$ cat config.mk
export PLATFORM = asap7
export DESIGN_NAME = i2c_slave_controller
export DESIGN_NICKNAME = d
export VERILOG_FILES = /design/src/rtl/i2c_slave_controller.sv
export SDC_FILE = /design/constraint.sdc
export NUM_CORES = 1
export LEC_CHECK = 0
export ABC_CLOCK_PERIOD_IN_PS = 305
export BUFFER_PORTS_ARGS = -buffer_cell BUFx2_ASAP7_75t_R
export CORE_ASPECT_RATIO = 0.75
export CORE_MARGIN = 1
export CORE_UTILIZATION = 53
export CORNER = BC
export DETAILED_ROUTE_END_ITERATION = 10
export PLACE_DENSITY_LB_ADDON = 0.12
export SYNTH_ARGS = -nofsm -noshare
export SYNTH_HDL_FRONTEND = slang
export SYNTH_SLANG_ARGS = --single-unit
export TNS_END_PERCENT = 20
$ cat constraint.sdc
# times in ps, capacitances in fF
create_clock -name clk -period 305 [get_ports clk]
set_clock_uncertainty 10 [all_clocks]
set_input_delay 30.5 -clock clk [delete_from_list [all_inputs] [get_ports clk]]
set_output_delay 30.5 -clock clk [all_outputs]
set_load 10 [all_outputs]
$ cat src/rtl/i2c_slave_controller.sv
// ---------------------------------------------------------------------------
// i2c_slave_controller
//
// Protocol-sequencing FSM for the target (slave) side of the I2C peripheral.
// It consumes synchronized SCL/SDA event strobes and an address-compare
// result. It steers the shared shift register, the RX/TX FIFO strobes, the
// SDA output mux and the SCL stretch hold. It handles 7-bit addressing,
// master-write and master-read transfers, repeated START, and clock
// stretching when the RX FIFO is full or the TX FIFO is empty.
//
// Strobe semantics: every *_found / scl_* input is a one-clock pulse. Every
// set_* output and rx_fifo_enable is a registered one-clock pulse. The
// shift_rx_enable and shift_tx_enable outputs are combinational: each one is
// the incoming SCL edge strobe, qualified by the current state.
//
// Ports:
//   clk, n_rst                  clock, asynchronous active-low reset
//   enable                      slave mode enable (0 forces IDLE)
//   start_found, stop_found     START/repeated START and STOP strobes
//   scl_rising, scl_falling     synchronized SCL edge strobes
//   sda_in                      synchronized SDA level
//   address_match, rw_bit       address compare result / R/W bit of addr byte
//   rx_fifo_full, tx_fifo_empty FIFO status
//   stretch_enabled             clock stretching permitted
//   shift_rx_enable             shift SDA into shift register
//   shift_tx_enable             advance shift register MSB-out
//   shift_load                  load shift register from TX FIFO head
//   sda_mode                    0 release, 1 drive ACK low, 2 drive shift MSB
//   scl_hold                    hold SCL low
//   rx_fifo_enable              push shift register to RX FIFO
//   tx_fifo_enable              pop TX FIFO
//   set_address_hit             pulse: this target was addressed
//   set_nack_sent               pulse: byte NACKed because RX FIFO overflowed
//   set_transaction_complete    pulse: addressed transaction ended by STOP
//   busy                        addressed and transaction in progress
//   fsm_state                   current FSM state (debug observation)
// ---------------------------------------------------------------------------
module i2c_slave_controller #(
  parameter int BIT_CNT_W = 4
) (
  input  logic       clk,
  input  logic       n_rst,
  input  logic       enable,
  input  logic       start_found,
  input  logic       stop_found,
  input  logic       scl_rising,
  input  logic       scl_falling,
  input  logic       sda_in,
  input  logic       address_match,
  input  logic       rw_bit,
  input  logic       rx_fifo_full,
  input  logic       tx_fifo_empty,
  input  logic       stretch_enabled,
  output logic       shift_rx_enable,
  output logic       shift_tx_enable,
  output logic       shift_load,
  output logic [1:0] sda_mode,
  output logic       scl_hold,
  output logic       rx_fifo_enable,
  output logic       tx_fifo_enable,
  output logic       set_address_hit,
  output logic       set_nack_sent,
  output logic       set_transaction_complete,
  output logic       busy,
  output logic [3:0] fsm_state
);

  localparam logic [3:0] S_IDLE       = 4'd0;
  localparam logic [3:0] S_ADDR_RX    = 4'd1;
  localparam logic [3:0] S_ADDR_CHK   = 4'd2;
  localparam logic [3:0] S_ACK_WAIT   = 4'd3;
  localparam logic [3:0] S_ACK_DRIVE  = 4'd4;
  localparam logic [3:0] S_RX_BYTE    = 4'd5;
  localparam logic [3:0] S_RX_SAVE    = 4'd6;
  localparam logic [3:0] S_TX_STRETCH = 4'd7;
  localparam logic [3:0] S_TX_LOAD    = 4'd8;
  localparam logic [3:0] S_TX_BYTE    = 4'd9;
  localparam logic [3:0] S_TX_ACK     = 4'd10;
  localparam logic [3:0] S_WAIT_STOP  = 4'd11;

  localparam logic [BIT_CNT_W-1:0] CNT_ZERO = '0;
  localparam logic [BIT_CNT_W-1:0] CNT_ONE  = BIT_CNT_W'(1);
  localparam logic [BIT_CNT_W-1:0] CNT_LAST = BIT_CNT_W'(7);
  localparam logic [BIT_CNT_W-1:0] CNT_MAX  = BIT_CNT_W'(8);

  logic [3:0]           state, state_n;
  logic [BIT_CNT_W-1:0] cnt, cnt_n, cnt_inc;
  logic                 addressed, addressed_n;
  logic                 dir, dir_n;
  logic                 nack_pending, nack_pending_n;
  // RX_SAVE saw SCL fall while stalled, so the ACK slot is already open.
  logic                 hold_armed, hold_armed_n;
  // TX_ACK sampled an ACK on the rising edge of the ninth clock.
  logic                 ack_seen, ack_seen_n;
  // TX_LOAD was entered with no data: load 0xFF without popping.
  logic                 no_pop, no_pop_n;
  logic                 hit_n, nack_sent_n, complete_n, rx_push_n;
  logic                 fall_seen;
  logic                 normal_step;

  // The counter saturates at 8, so it can never wrap.
  assign cnt_inc     = (cnt == CNT_MAX) ? CNT_MAX : cnt + CNT_ONE;
  assign fall_seen   = hold_armed | scl_falling;
  // START/STOP and disable take priority over any SCL edge that arrives in
  // the same cycle, so the shift pulses are suppressed then as well.
  assign normal_step = enable & ~stop_found & ~start_found;

  always_comb begin
    state_n        = state;
    cnt_n          = cnt;
    addressed_n    = addressed;
    dir_n          = dir;
    nack_pending_n = nack_pending;
    hold_armed_n   = hold_armed;
    ack_seen_n     = ack_seen;
    no_pop_n       = no_pop;
    hit_n          = 1'b0;
    nack_sent_n    = 1'b0;
    complete_n     = 1'b0;
    rx_push_n      = 1'b0;

    if (!enable) begin
      state_n        = S_IDLE;
      cnt_n          = CNT_ZERO;
      addressed_n    = 1'b0;
      nack_pending_n = 1'b0;
      hold_armed_n   = 1'b0;
      ack_seen_n     = 1'b0;
      no_pop_n       = 1'b0;
    end else if (stop_found) begin
      state_n        = S_IDLE;
      cnt_n          = CNT_ZERO;
      complete_n     = addressed;
      addressed_n    = 1'b0;
      nack_pending_n = 1'b0;
      hold_armed_n   = 1'b0;
      ack_seen_n     = 1'b0;
      no_pop_n       = 1'b0;
    end else if (start_found) begin
      // A repeated START keeps the addressed flag: the transaction goes on.
      state_n        = S_ADDR_RX;
      cnt_n          = CNT_ZERO;
      nack_pending_n = 1'b0;
      hold_armed_n   = 1'b0;
      ack_seen_n     = 1'b0;
      no_pop_n       = 1'b0;
    end else begin
      case (state)
        S_IDLE: ;
        S_ADDR_RX: begin
          if (scl_rising) begin
            cnt_n = cnt_inc;
            if (cnt == CNT_LAST) state_n = S_ADDR_CHK;
          end
        end
        S_ADDR_CHK: begin
          if (address_match) begin
            state_n     = S_ACK_WAIT;
            addressed_n = 1'b1;
            hit_n       = 1'b1;
            dir_n       = rw_bit;
          end else begin
            state_n = S_WAIT_STOP;
          end
        end
        S_ACK_WAIT: begin
          if (scl_falling) state_n = nack_pending ? S_WAIT_STOP : S_ACK_DRIVE;
        end
        S_ACK_DRIVE: begin
          if (scl_falling) begin
            cnt_n   = CNT_ZERO;
            state_n = dir ? S_TX_STRETCH : S_RX_BYTE;
          end
        end
        S_RX_BYTE: begin
          hold_armed_n = 1'b0;
          if (scl_rising) begin
            cnt_n = cnt_inc;
            if (cnt == CNT_LAST) state_n = S_RX_SAVE;
          end
        end
        S_RX_SAVE: begin
          if (scl_falling) hold_armed_n = 1'b1;
          // If SCL already fell while the FIFO stalled us, the ACK slot is
          // open. Drive ACK (or release for a NACK) at once, rather than
          // waiting for a falling edge that has already happened.
          if (!rx_fifo_full) begin
            rx_push_n    = 1'b1;
            hold_armed_n = 1'b0;
            state_n      = fall_seen ? S_ACK_DRIVE : S_ACK_WAIT;
          end else if (!stretch_enabled) begin
            nack_pending_n = 1'b1;
            nack_sent_n    = 1'b1;
            hold_armed_n   = 1'b0;
            state_n        = fall_seen ? S_WAIT_STOP : S_ACK_WAIT;
          end
        end
        S_TX_STRETCH: begin
          if (!(tx_fifo_empty && stretch_enabled)) begin
            state_n  = S_TX_LOAD;
            no_pop_n = tx_fifo_empty;
          end
        end
        S_TX_LOAD: begin
          state_n  = S_TX_BYTE;
          no_pop_n = 1'b0;
        end
        S_TX_BYTE: begin
          ack_seen_n = 1'b0;
          if (scl_falling) begin
            cnt_n = cnt_inc;
            if (cnt == CNT_LAST) state_n = S_TX_ACK;
          end
        end
        S_TX_ACK: begin
          if (scl_rising) begin
            if (sda_in) state_n = S_WAIT_STOP;
            else        ack_seen_n = 1'b1;
          end else if (scl_falling && ack_seen) begin
            state_n    = S_TX_STRETCH;
            cnt_n      = CNT_ZERO;
            ack_seen_n = 1'b0;
          end
        end
        S_WAIT_STOP: ;
        default: state_n = S_IDLE;
      endcase
    end
  end

  always_ff @(posedge clk or negedge n_rst) begin
    if (!n_rst) begin
      state                    <= S_IDLE;
      cnt                      <= CNT_ZERO;
      addressed                <= 1'b0;
      dir                      <= 1'b0;
      nack_pending             <= 1'b0;
      hold_armed               <= 1'b0;
      ack_seen                 <= 1'b0;
      no_pop                   <= 1'b0;
      set_address_hit          <= 1'b0;
      set_nack_sent            <= 1'b0;
      set_transaction_complete <= 1'b0;
      rx_fifo_enable           <= 1'b0;
    end else begin
      state                    <= state_n;
      cnt                      <= cnt_n;
      addressed                <= addressed_n;
      dir                      <= dir_n;
      nack_pending             <= nack_pending_n;
      hold_armed               <= hold_armed_n;
      ack_seen                 <= ack_seen_n;
      no_pop                   <= no_pop_n;
      set_address_hit          <= hit_n;
      set_nack_sent            <= nack_sent_n;
      set_transaction_complete <= complete_n;
      rx_fifo_enable           <= rx_push_n;
    end
  end

  assign shift_rx_enable = normal_step & scl_rising &
                           ((state == S_ADDR_RX) | (state == S_RX_BYTE));
  assign shift_tx_enable = normal_step & scl_falling & (state == S_TX_BYTE);
  assign shift_load      = (state == S_TX_LOAD);
  assign tx_fifo_enable  = (state == S_TX_LOAD) & ~no_pop;
  assign sda_mode        = (state == S_ACK_DRIVE) ? 2'd1 :
                           ((state == S_TX_LOAD) | (state == S_TX_BYTE)) ? 2'd2 :
                           2'd0;
  assign scl_hold        = (state == S_TX_LOAD) |
                           ((state == S_TX_STRETCH) & tx_fifo_empty & stretch_enabled) |
                           ((state == S_RX_SAVE) & hold_armed);
  assign busy            = addressed & (state != S_IDLE);
  assign fsm_state       = state;

endmodule

==> results of run 1 <==
## critical path, cell delays in order (launching register included)
cell	delay (ps)
DFFASRHQNx1	80
INVx3	25
AND2x2	25
AND3x1	25
AND2x2	18
BUFx2	25
## cell type report
class | instances | area, sq um
sequential | 18 | 6.82
tap | 38 | 1.11
clock buffer | 4 | 0.394
fill | 214 | 12.0
multi-input combinational | 112 | 11.5
tie | 18 | 0.787
inverter | 25 | 1.21
timing repair buffer | 37 | 2.74
## state kept, by name, summed over array words and instances (netlist names)
| name | flops |
|---|---|
| fsm_state | 4 |
| nack_pending | 1 |
| dir | 1 |
| cnt | 4 |
| ack_seen | 1 |
| rx_fifo_enable | 1 |
| addressed | 1 |
| set_address_hit | 1 |
| hold_armed | 1 |
| no_pop | 1 |
| set_nack_sent | 1 |
| set_transaction_complete | 1 |
## kinds of logic (layout without fill, tap and decap cells)
kind of cell / count (synthesis) / count (layout) / synth area share (%)
compound gates: 39 / 39 / 22.0
other cells: 1 / 18 / 0.213
flops: 18 / 18 / 33.2
buf+inv: 35 / 66 / 10.7
simple gates: 73 / 73 / 33.9
## synth_stat cells, drive strengths merged, types with 3 or more instances
| cell type | instances |
|---|---|
| INV | 25 |
| DFFASRHQN | 18 |
| AO21 | 13 |
| AND2 | 12 |
| AND3 | 11 |
| AND4 | 11 |
| BUF | 10 |
| NOR2 | 8 |
| OR3 | 7 |
| NAND2 | 6 |
| AND5 | 5 |
| OA211 | 5 |
| OR4 | 5 |
| AOI21 | 4 |
| OR2 | 4 |
| AO22 | 3 |
| OA21 | 3 |
| OAI21 | 3 |
## per-layer routing
metal  vias up  wire length, um  track usage [%]
M5           0               22             2.64
M1         672                -                -
M2         940              160             19.8
M4          27               73             2.89
M7           -                0                0
M6           0                0                0
M3         187              202             16.3
## power groups by stage
stage          combinational, mW  clock (mW)  sequential, mW
4_1_cts                   0.0248      0.0582          0.0509
6_report                  0.0254      0.0582          0.0509
3_5_place_dp              0.0236           0          0.0526
5_1_grt                   0.0263      0.0600          0.0509
2_1_floorplan             0.0162           0          0.0522
3_3_place_gp              0.0235           0          0.0526
## metrics by stage
stage	instance area, sq um	power, mW	worst slack (ps)	util [%]	hold WS (ps)
5_1_grt	24.6	0.137	21.7	67.2	5.03
4_1_cts	24.5	0.134	31.0	67.0	2.20
2_1_floorplan	21.3	0.0684	60.5	-	3.60
3_3_place_gp	23.7	0.0761	49.5	64.9	28.9
3_5_place_dp	23.7	0.0762	46.1	64.9	29.0
6_report	24.6	0.135	28.6	67.2	3.64
## placed cells by master, fill, tap and decap left out, drive strengths merged
cell type and count:
OR5 2, OAI22 1, OR4 5, NAND2 6, AND5 5, INV 25, OR3 7, AND2 12
OAI21 3, NOR2 8, AOI211 2, AO221 2, DFFASRHQN 18, AOI21 4, TIEHI 18, OA211 5
AO32 2, NAND3 2, AND4 11, OA21 3, OR2 4, AO22 3, BUF 41, AND3 11
AOI221 1, AO21 13
## worst max path at each step
stage / start / endpoint / slack [ps] / cells after the start
after floorplan: fsm_state[2] / cnt[2] / 61 / 8
after global placement: fsm_state[3] / cnt[2] / 50 / 6
after detailed placement: fsm_state[3] / cnt[2] / 46 / 6
after CTS: fsm_state[3] / tx_fifo_enable / 31 / 5
after global routing: fsm_state[3] / tx_fifo_enable / 22 / 5
final: fsm_state[3] / tx_fifo_enable / 29 / 5
==> flow_summary.ini, run 1 <==
[power]
p_seq_share_pct = 37.8
internal_power_mw = 0.0872
switching_share_pct = 35.2
powerDensity_nw_per_um2 = 5480
combPwrFrac_pct = 18.9
p_clk_share_pct = 43.3
p_leak_nw = 13.4
p_switching_mw = 0.0474
peakVddDrop_mv = 1.80

[detailed_routing]
wire_per_inst_um = 1.82
ant_nets = 0
routed_via_density = 7.25
drt-initial-drc-count = 49
drc = 0
wirelength_um = 458
firstDrtPassIters = 2
vias = 1826

[critical_path]
cp-end-kind = output pin
r2r-start = fsm_state[3]
rrSetupSlack_ps = 42
crit_fanout = 16
crit_required_ps = 265
critical_path_class = flip-flop to output pin
worstRegToRegCells = 6
arrival_ps = 236
r2r-end = cnt[2]
worstSetupStartpointType = flip-flop

[placement]
place.gp.congestion = 0.531
io_buffers = 28
dp_hpwl_um = 351
dpl.cell_count = 242

[clocking]
post-cts-setup-buffers = 0
clk_latency_ps = 34
cts.sinks = 18
clkTransAtPathRegs_ps = 26
cts_resized = 0
cts.path.max_buffers = 2
cts_inserted_buffers = 3
tritoncts = done
cts_hold_buf = 5
cts_max_level = 1
clock_tree.root_cell = BUFx2

[synthesis]
netlist.area_leader.share_pct = 33.2
synth_area_sq_um = 20.6
yosys_warnings = 1
syn_inst = 166
synthTopCellsByArea = DFFASRHQNx1, AO21x1, AND4x1, AND2x2, AND3x1
yosys.area.top_type = DFFASRHQNx1
synth_ff_type = DFFASRHQNx1
ys_seq_area_share_pct = 33.2
ys_ff_latch = 18
synthArstFlopShare_pct = 100
synth_area_per_cell_sq_um = 0.124
synth_cell_types = 33

[hold_path]
whs_endpoint = set_nack_sent
hold_depth = 3
min_from = stretch_enabled
hold_path.class = input pin to flip-flop

[die]
initial_core_util_pct = 56.3
dieArea_sq_um = 68.0
coreArea_sq_um = 36.6
dieWidth_um = 9.19
io-pin-count = 29
dieHeight_um = 7.40
num_rows = 19

[finish]
final_cells = 252
n_antenna_cell = 0
nets = 228
syn_to_final_growth_pct = 19.4
drive_gt1_share_pct = 34.6

[sta]
slew_violations = 0
worst_slew_pin_slew_ps = 88.9
finalHoldViolations = 0
fin_crit_sh_pct = 90.6
max_freq_mhz = 3620
max-slew-margin-rel_pct = 72.2
finalSetupTns_ps = 0
setup_viol = 0
rsz0062_at_grt = no
period_needed_ps = 276

[global_routing]
grt_pass1_wl_um = 740
grt_pass1_vias = 1572
grt_overflow = 0
track_usage_pct = 8.50
grt_max_degree = 19

[run]
cap_violations = 0

[status]
status = complete, no violations
Note: power is estimated with default switching activity, not from simulation.
==> run 2, diff against run 1 <==
- CTS_BUF_LIST: unset -> BUFx8_ASAP7_75t_R
- TNS_END_PERCENT: 20 -> unset
==> run 2 against run 1 <==
Sequential power up 1%. Clock power grew 56%. Non-clock buffer count fell by 3. Via count up 0.88%. Largest cell class unchanged. Routed wire length decreased by 0.22%. Count of clock-buffer cells in the layout did not move. First-iteration DRC count is 4.1% higher. Sequential share of layout area decreased by 0.099 points. Power is 24% higher. Cell count shrank 1.2%. Highest routed layer unchanged. Global-route usage rose by 0.098 points.
==> flow_summary.ini, run 2 (synthesized netlist as in run 1, its figures left out) <==
[critical_path]
crit_fanout = 16
cp-end-kind = output pin
crit_required_ps = 265
max_stage_delay_ps = 77
worstSetupStartpointType = flip-flop
crit_chain = INVx3, AND2x2, AND3x1, AND2x2, BUFx2
critical_path_depth = 5
cpMostUsedCell = AND2x2
endpoint = tx_fifo_enable
cp_top_family = flip-flops
r2r-end = cnt[2]
critical_path_class = flip-flop to output pin
worstRegToRegCells = 6
rrSetupSlack_ps = 41
startpoint = fsm_state[3]
r2r-start = fsm_state[3]
crit_slowest_cell = DFFASRHQNx1
arrival_ps = 234
crit_buf_inv = 2

[finish]
nets = 225
drive_gt1_share_pct = 33.6
syn_to_final_growth_pct = 19.8
n_antenna_cell = 0
final_common_cell = BUFx2
final_cell_mix = BUFx2, INVx1, DFFASRHQNx1, TIEHIx1, AO21x1
final_util_pct = 67.4

[sta]
worst_slack_ps = 30.9
setup_viol = 0
max-slew-margin-rel_pct = 72.1
max_freq_mhz = 3650
finalSetupTns_ps = 0
finalHoldViolations = 0
fin_crit_sh_pct = 89.9
rsz0062_at_grt = no
worst_slew_pin_slew_ps = 89.2
whs_ps = 1.17
slew_violations = 0
period_needed_ps = 274

[detailed_routing]
highest_layer = M5
ant_nets = 0
drt-initial-drc-count = 51
wl_m4_um = 73
drc = 0
vias = 1842
routed_via_density = 7.40
firstDrtPassIters = 2
wire_per_inst_um = 1.84
wl_m3_um = 205
m2Wirelength_um = 159
wirelength_um = 457

[power]
peakVddDrop_mv = 2.92
p_leak_nw = 13.5
powerDensity_nw_per_um2 = 6780

[clocking]
tritoncts = done
clock_tree.root_cell = BUFx8
cts.sinks = 18
clkTransAtPathRegs_ps = 11
cts.path.max_buffers = 2
clk_latency_ps = 34
cts_inserted_buffers = 3
cts_max_level = 1

[global_routing]
grt_pass1_vias = 1573
grt_overflow = 0
grt_pass1_wl_um = 747
grt_max_degree = 19
track_usage_pct = 8.60

[die]
io-pin-count = 29
coreArea_sq_um = 36.6
dieWidth_um = 9.19
dieArea_sq_um = 68.0
num_rows = 19
dieHeight_um = 7.40
initial_core_util_pct = 56.3

[placement]
dp_hpwl_um = 351
place.gp.congestion = 0.531
pre_cts_slack_ps = 46.1
io_buffers = 28

[status]
status = complete, no violations

[hold_path]
hold_path.class = input pin to flip-flop

[run]
cap_violations = 0
-- run 2: cell types whose count changed in the layout (fill, tap and decap cells not counted), sizes merged --
cell  delta
BUF      -3
-- run 2: metal layers --
| metal | GRT usage (%) | vias up |
|---|---|---|
| M1 | - | 666 |
| M2 | 19.9 | 968 |
| M3 | 16.9 | 192 |
| M4 | 2.83 | 16 |
| M5 | 2.44 | 0 |
| M6 | 0 | 0 |
| M7 | 0 | - |
-- run 2: where the power goes --
part	internal (mW)	switching (mW)
logic	0.00873	0.0160
registers	0.0505	0.000960
clock network	0.0592	0.0317
-- run 2: worst min path at each step --
stage / from / endpoint / depth (start not counted) / slack (ps)
after floorplan: n_rst / ack_seen / 0 / 4
after global placement: n_rst / set_address_hit / 1 / 29
after detailed placement: n_rst / set_address_hit / 1 / 29
after CTS: rx_fifo_full / rx_fifo_enable / 3 / 1
after global routing: rx_fifo_full / rx_fifo_enable / 3 / 2
final: rx_fifo_full / rx_fifo_enable / 3 / 1
-- run 2: cell type report --
type / count / area (sq um)
multi-input cells: 112 / 11.5
well taps: 38 / 1.11
clock buffers: 4 / 0.700
inverters: 25 / 1.21
tie cells: 18 / 0.787
fillers: 209 / 11.9
flip-flops and latches: 18 / 6.82
repair buffers: 34 / 2.52
-- run 2: stage by stage --
step                cells  cell area, sq um  power (mW)
global placement      242              23.7      0.0761
finish                249              24.7       0.167
CTS                   249              24.7       0.167
floorplan             183              21.3      0.0684
global route          249              24.7       0.170
detailed placement    242              23.7      0.0762
-- run 2: worst min-delay path: stages --
cell and delay [ps]:
BUFx2 12, INVx1 5, AND3x1 10
-- run 2: timing repair --
action	in CTS	in global routing
hold buffers	3	0
endpoints found under the hold margin	20	0
setup buffers	0	0
resized for setup	0	0
endpoints found under the setup margin	0	0
==> run 3, diff against run 2 <==
- ABC_CLOCK_PERIOD_IN_PS: 305 -> 340
- clock period: 305 -> 340 ps (I/O delays scaled with it)
==> run 3 against run 2 <==
Non-clock buffer count shrank 5. Worst setup slack better by 31 ps. Core utilization down 1.1 points. Combinational power decreased by 15%. First-iteration DRC count is 9.8% lower. Critical path type unchanged.
==> flow_summary.ini, run 3 (synthesized netlist as in run 1, its figures left out) <==
[placement]
dpl.cell_count = 239
placed_area_sq_um = 23.5
pre_cts_slack_ps = 73.1
io_buffers = 28
place.gp.congestion = 0.517
dp_hpwl_um = 340

[detailed_routing]
drt-initial-drc-count = 46
highest_layer = M5
routed_via_density = 7.27
m2Wirelength_um = 148
wl_m4_um = 76
firstDrtPassIters = 4
wire_per_inst_um = 1.82
drc = 0
vias = 1774
wirelength_um = 445
wl_m3_um = 207
ant_nets = 0

[power]
powerDensity_nw_per_um2 = 6100
p_total_mw = 0.148
peakVddDrop_mv = 2.10
p_leak_nw = 13.0

[sta]
worst_slack_ps = 61.9
slew_violations = 0
whs_ps = 2.82
rsz0062_at_grt = no
worst_slew_pin_slew_ps = 96.6
fin_crit_sh_pct = 81.8
period_needed_ps = 278
setup_viol = 0
finalHoldViolations = 0
finalSetupTns_ps = 0
max_freq_mhz = 3600
max-slew-margin-rel_pct = 69.8

[global_routing]
grt_pass1_wl_um = 719
grt_max_degree = 19
grt_overflow = 0
track_usage_pct = 8.25
grt_pass1_vias = 1567

[finish]
final_area_sq_um = 24.2
final_cells = 244
final_util_pct = 66.3
drive_gt1_share_pct = 32.0
nets = 220
n_fill_cell = 187
n_antenna_cell = 0
syn_to_final_growth_pct = 17.9
final_cell_mix = BUFx2, INVx1, DFFASRHQNx1, TIEHIx1, AO21x1
final_common_cell = BUFx2

[die]
num_rows = 19
initial_core_util_pct = 56.3
dieArea_sq_um = 68.0
dieHeight_um = 7.40
dieWidth_um = 9.19
coreArea_sq_um = 36.6
io-pin-count = 29

[clocking]
clkTransAtPathRegs_ps = 11
clock_tree.root_cell = BUFx8
cts.sinks = 18
cts_inserted_buffers = 3
cts_max_level = 1
clk_latency_ps = 34
tritoncts = done
cts.path.max_buffers = 2
post-cts-setup-buffers = 0

[critical_path]
arrival_ps = 234
worstRegToRegCells = 6
worstSetupStartpointType = flip-flop
crit_fanout = 16
cp-end-kind = output pin
critical_path_class = flip-flop to output pin
crit_required_ps = 296

[status]
status = complete, no violations

[run]
cap_violations = 0

[hold_path]
hold_path.class = input pin to flip-flop
hold_depth = 2
run 3: worst paths after layout:
kind                                         to         start  slack [ps]
worst max-delay path             tx_fifo_enable  fsm_state[3]          62
worst min-delay path                        dir        rw_bit           3
worst max register to register     fsm_state[0]  fsm_state[1]          66
worst min register to register         ack_seen      ack_seen          34
max in group asynchronous          fsm_state[3]         n_rst         298
min in group asynchronous       set_address_hit         n_rst           7
run 3: final cells by class:
type                       count  area (sq um)  area share (%)
timing repair buffer          29          2.11            8.72
multi-input combinational    112          11.5            47.4
tie                           18         0.787            3.25
sequential                    18          6.82            28.1
clock buffer                   4         0.700            2.89
tap                           38          1.11            4.57
inverter                      25          1.21            4.99
run 3: critical path, stage by stage (launching register included):
cell         delay [ps]
DFFASRHQNx1          77
INVx3                26
AND2x2               25
AND3x1               25
AND2x2               18
BUFx2                25
run 3: layer usage:
metal  vias up  global-route usage [%]
M7           -                       0
M6           0                       0
M5           0                    2.03
M4          23                    3.19
M3         183                    16.4
M2         912                    18.7
M1         656                       -
run 3: report_power, final:
| part | internal, mW | switching (mW) |
|---|---|---|
| Combinational | 0.00717 | 0.0139 |
| Clock | 0.0531 | 0.0273 |
| Sequential | 0.0453 | 0.00118 |
run 3: timing repair:
action,CTS,global route
endpoints found under the setup margin,0,0
endpoints found under the hold margin,18,0
hold buffers,1,0
resized for setup,0,0
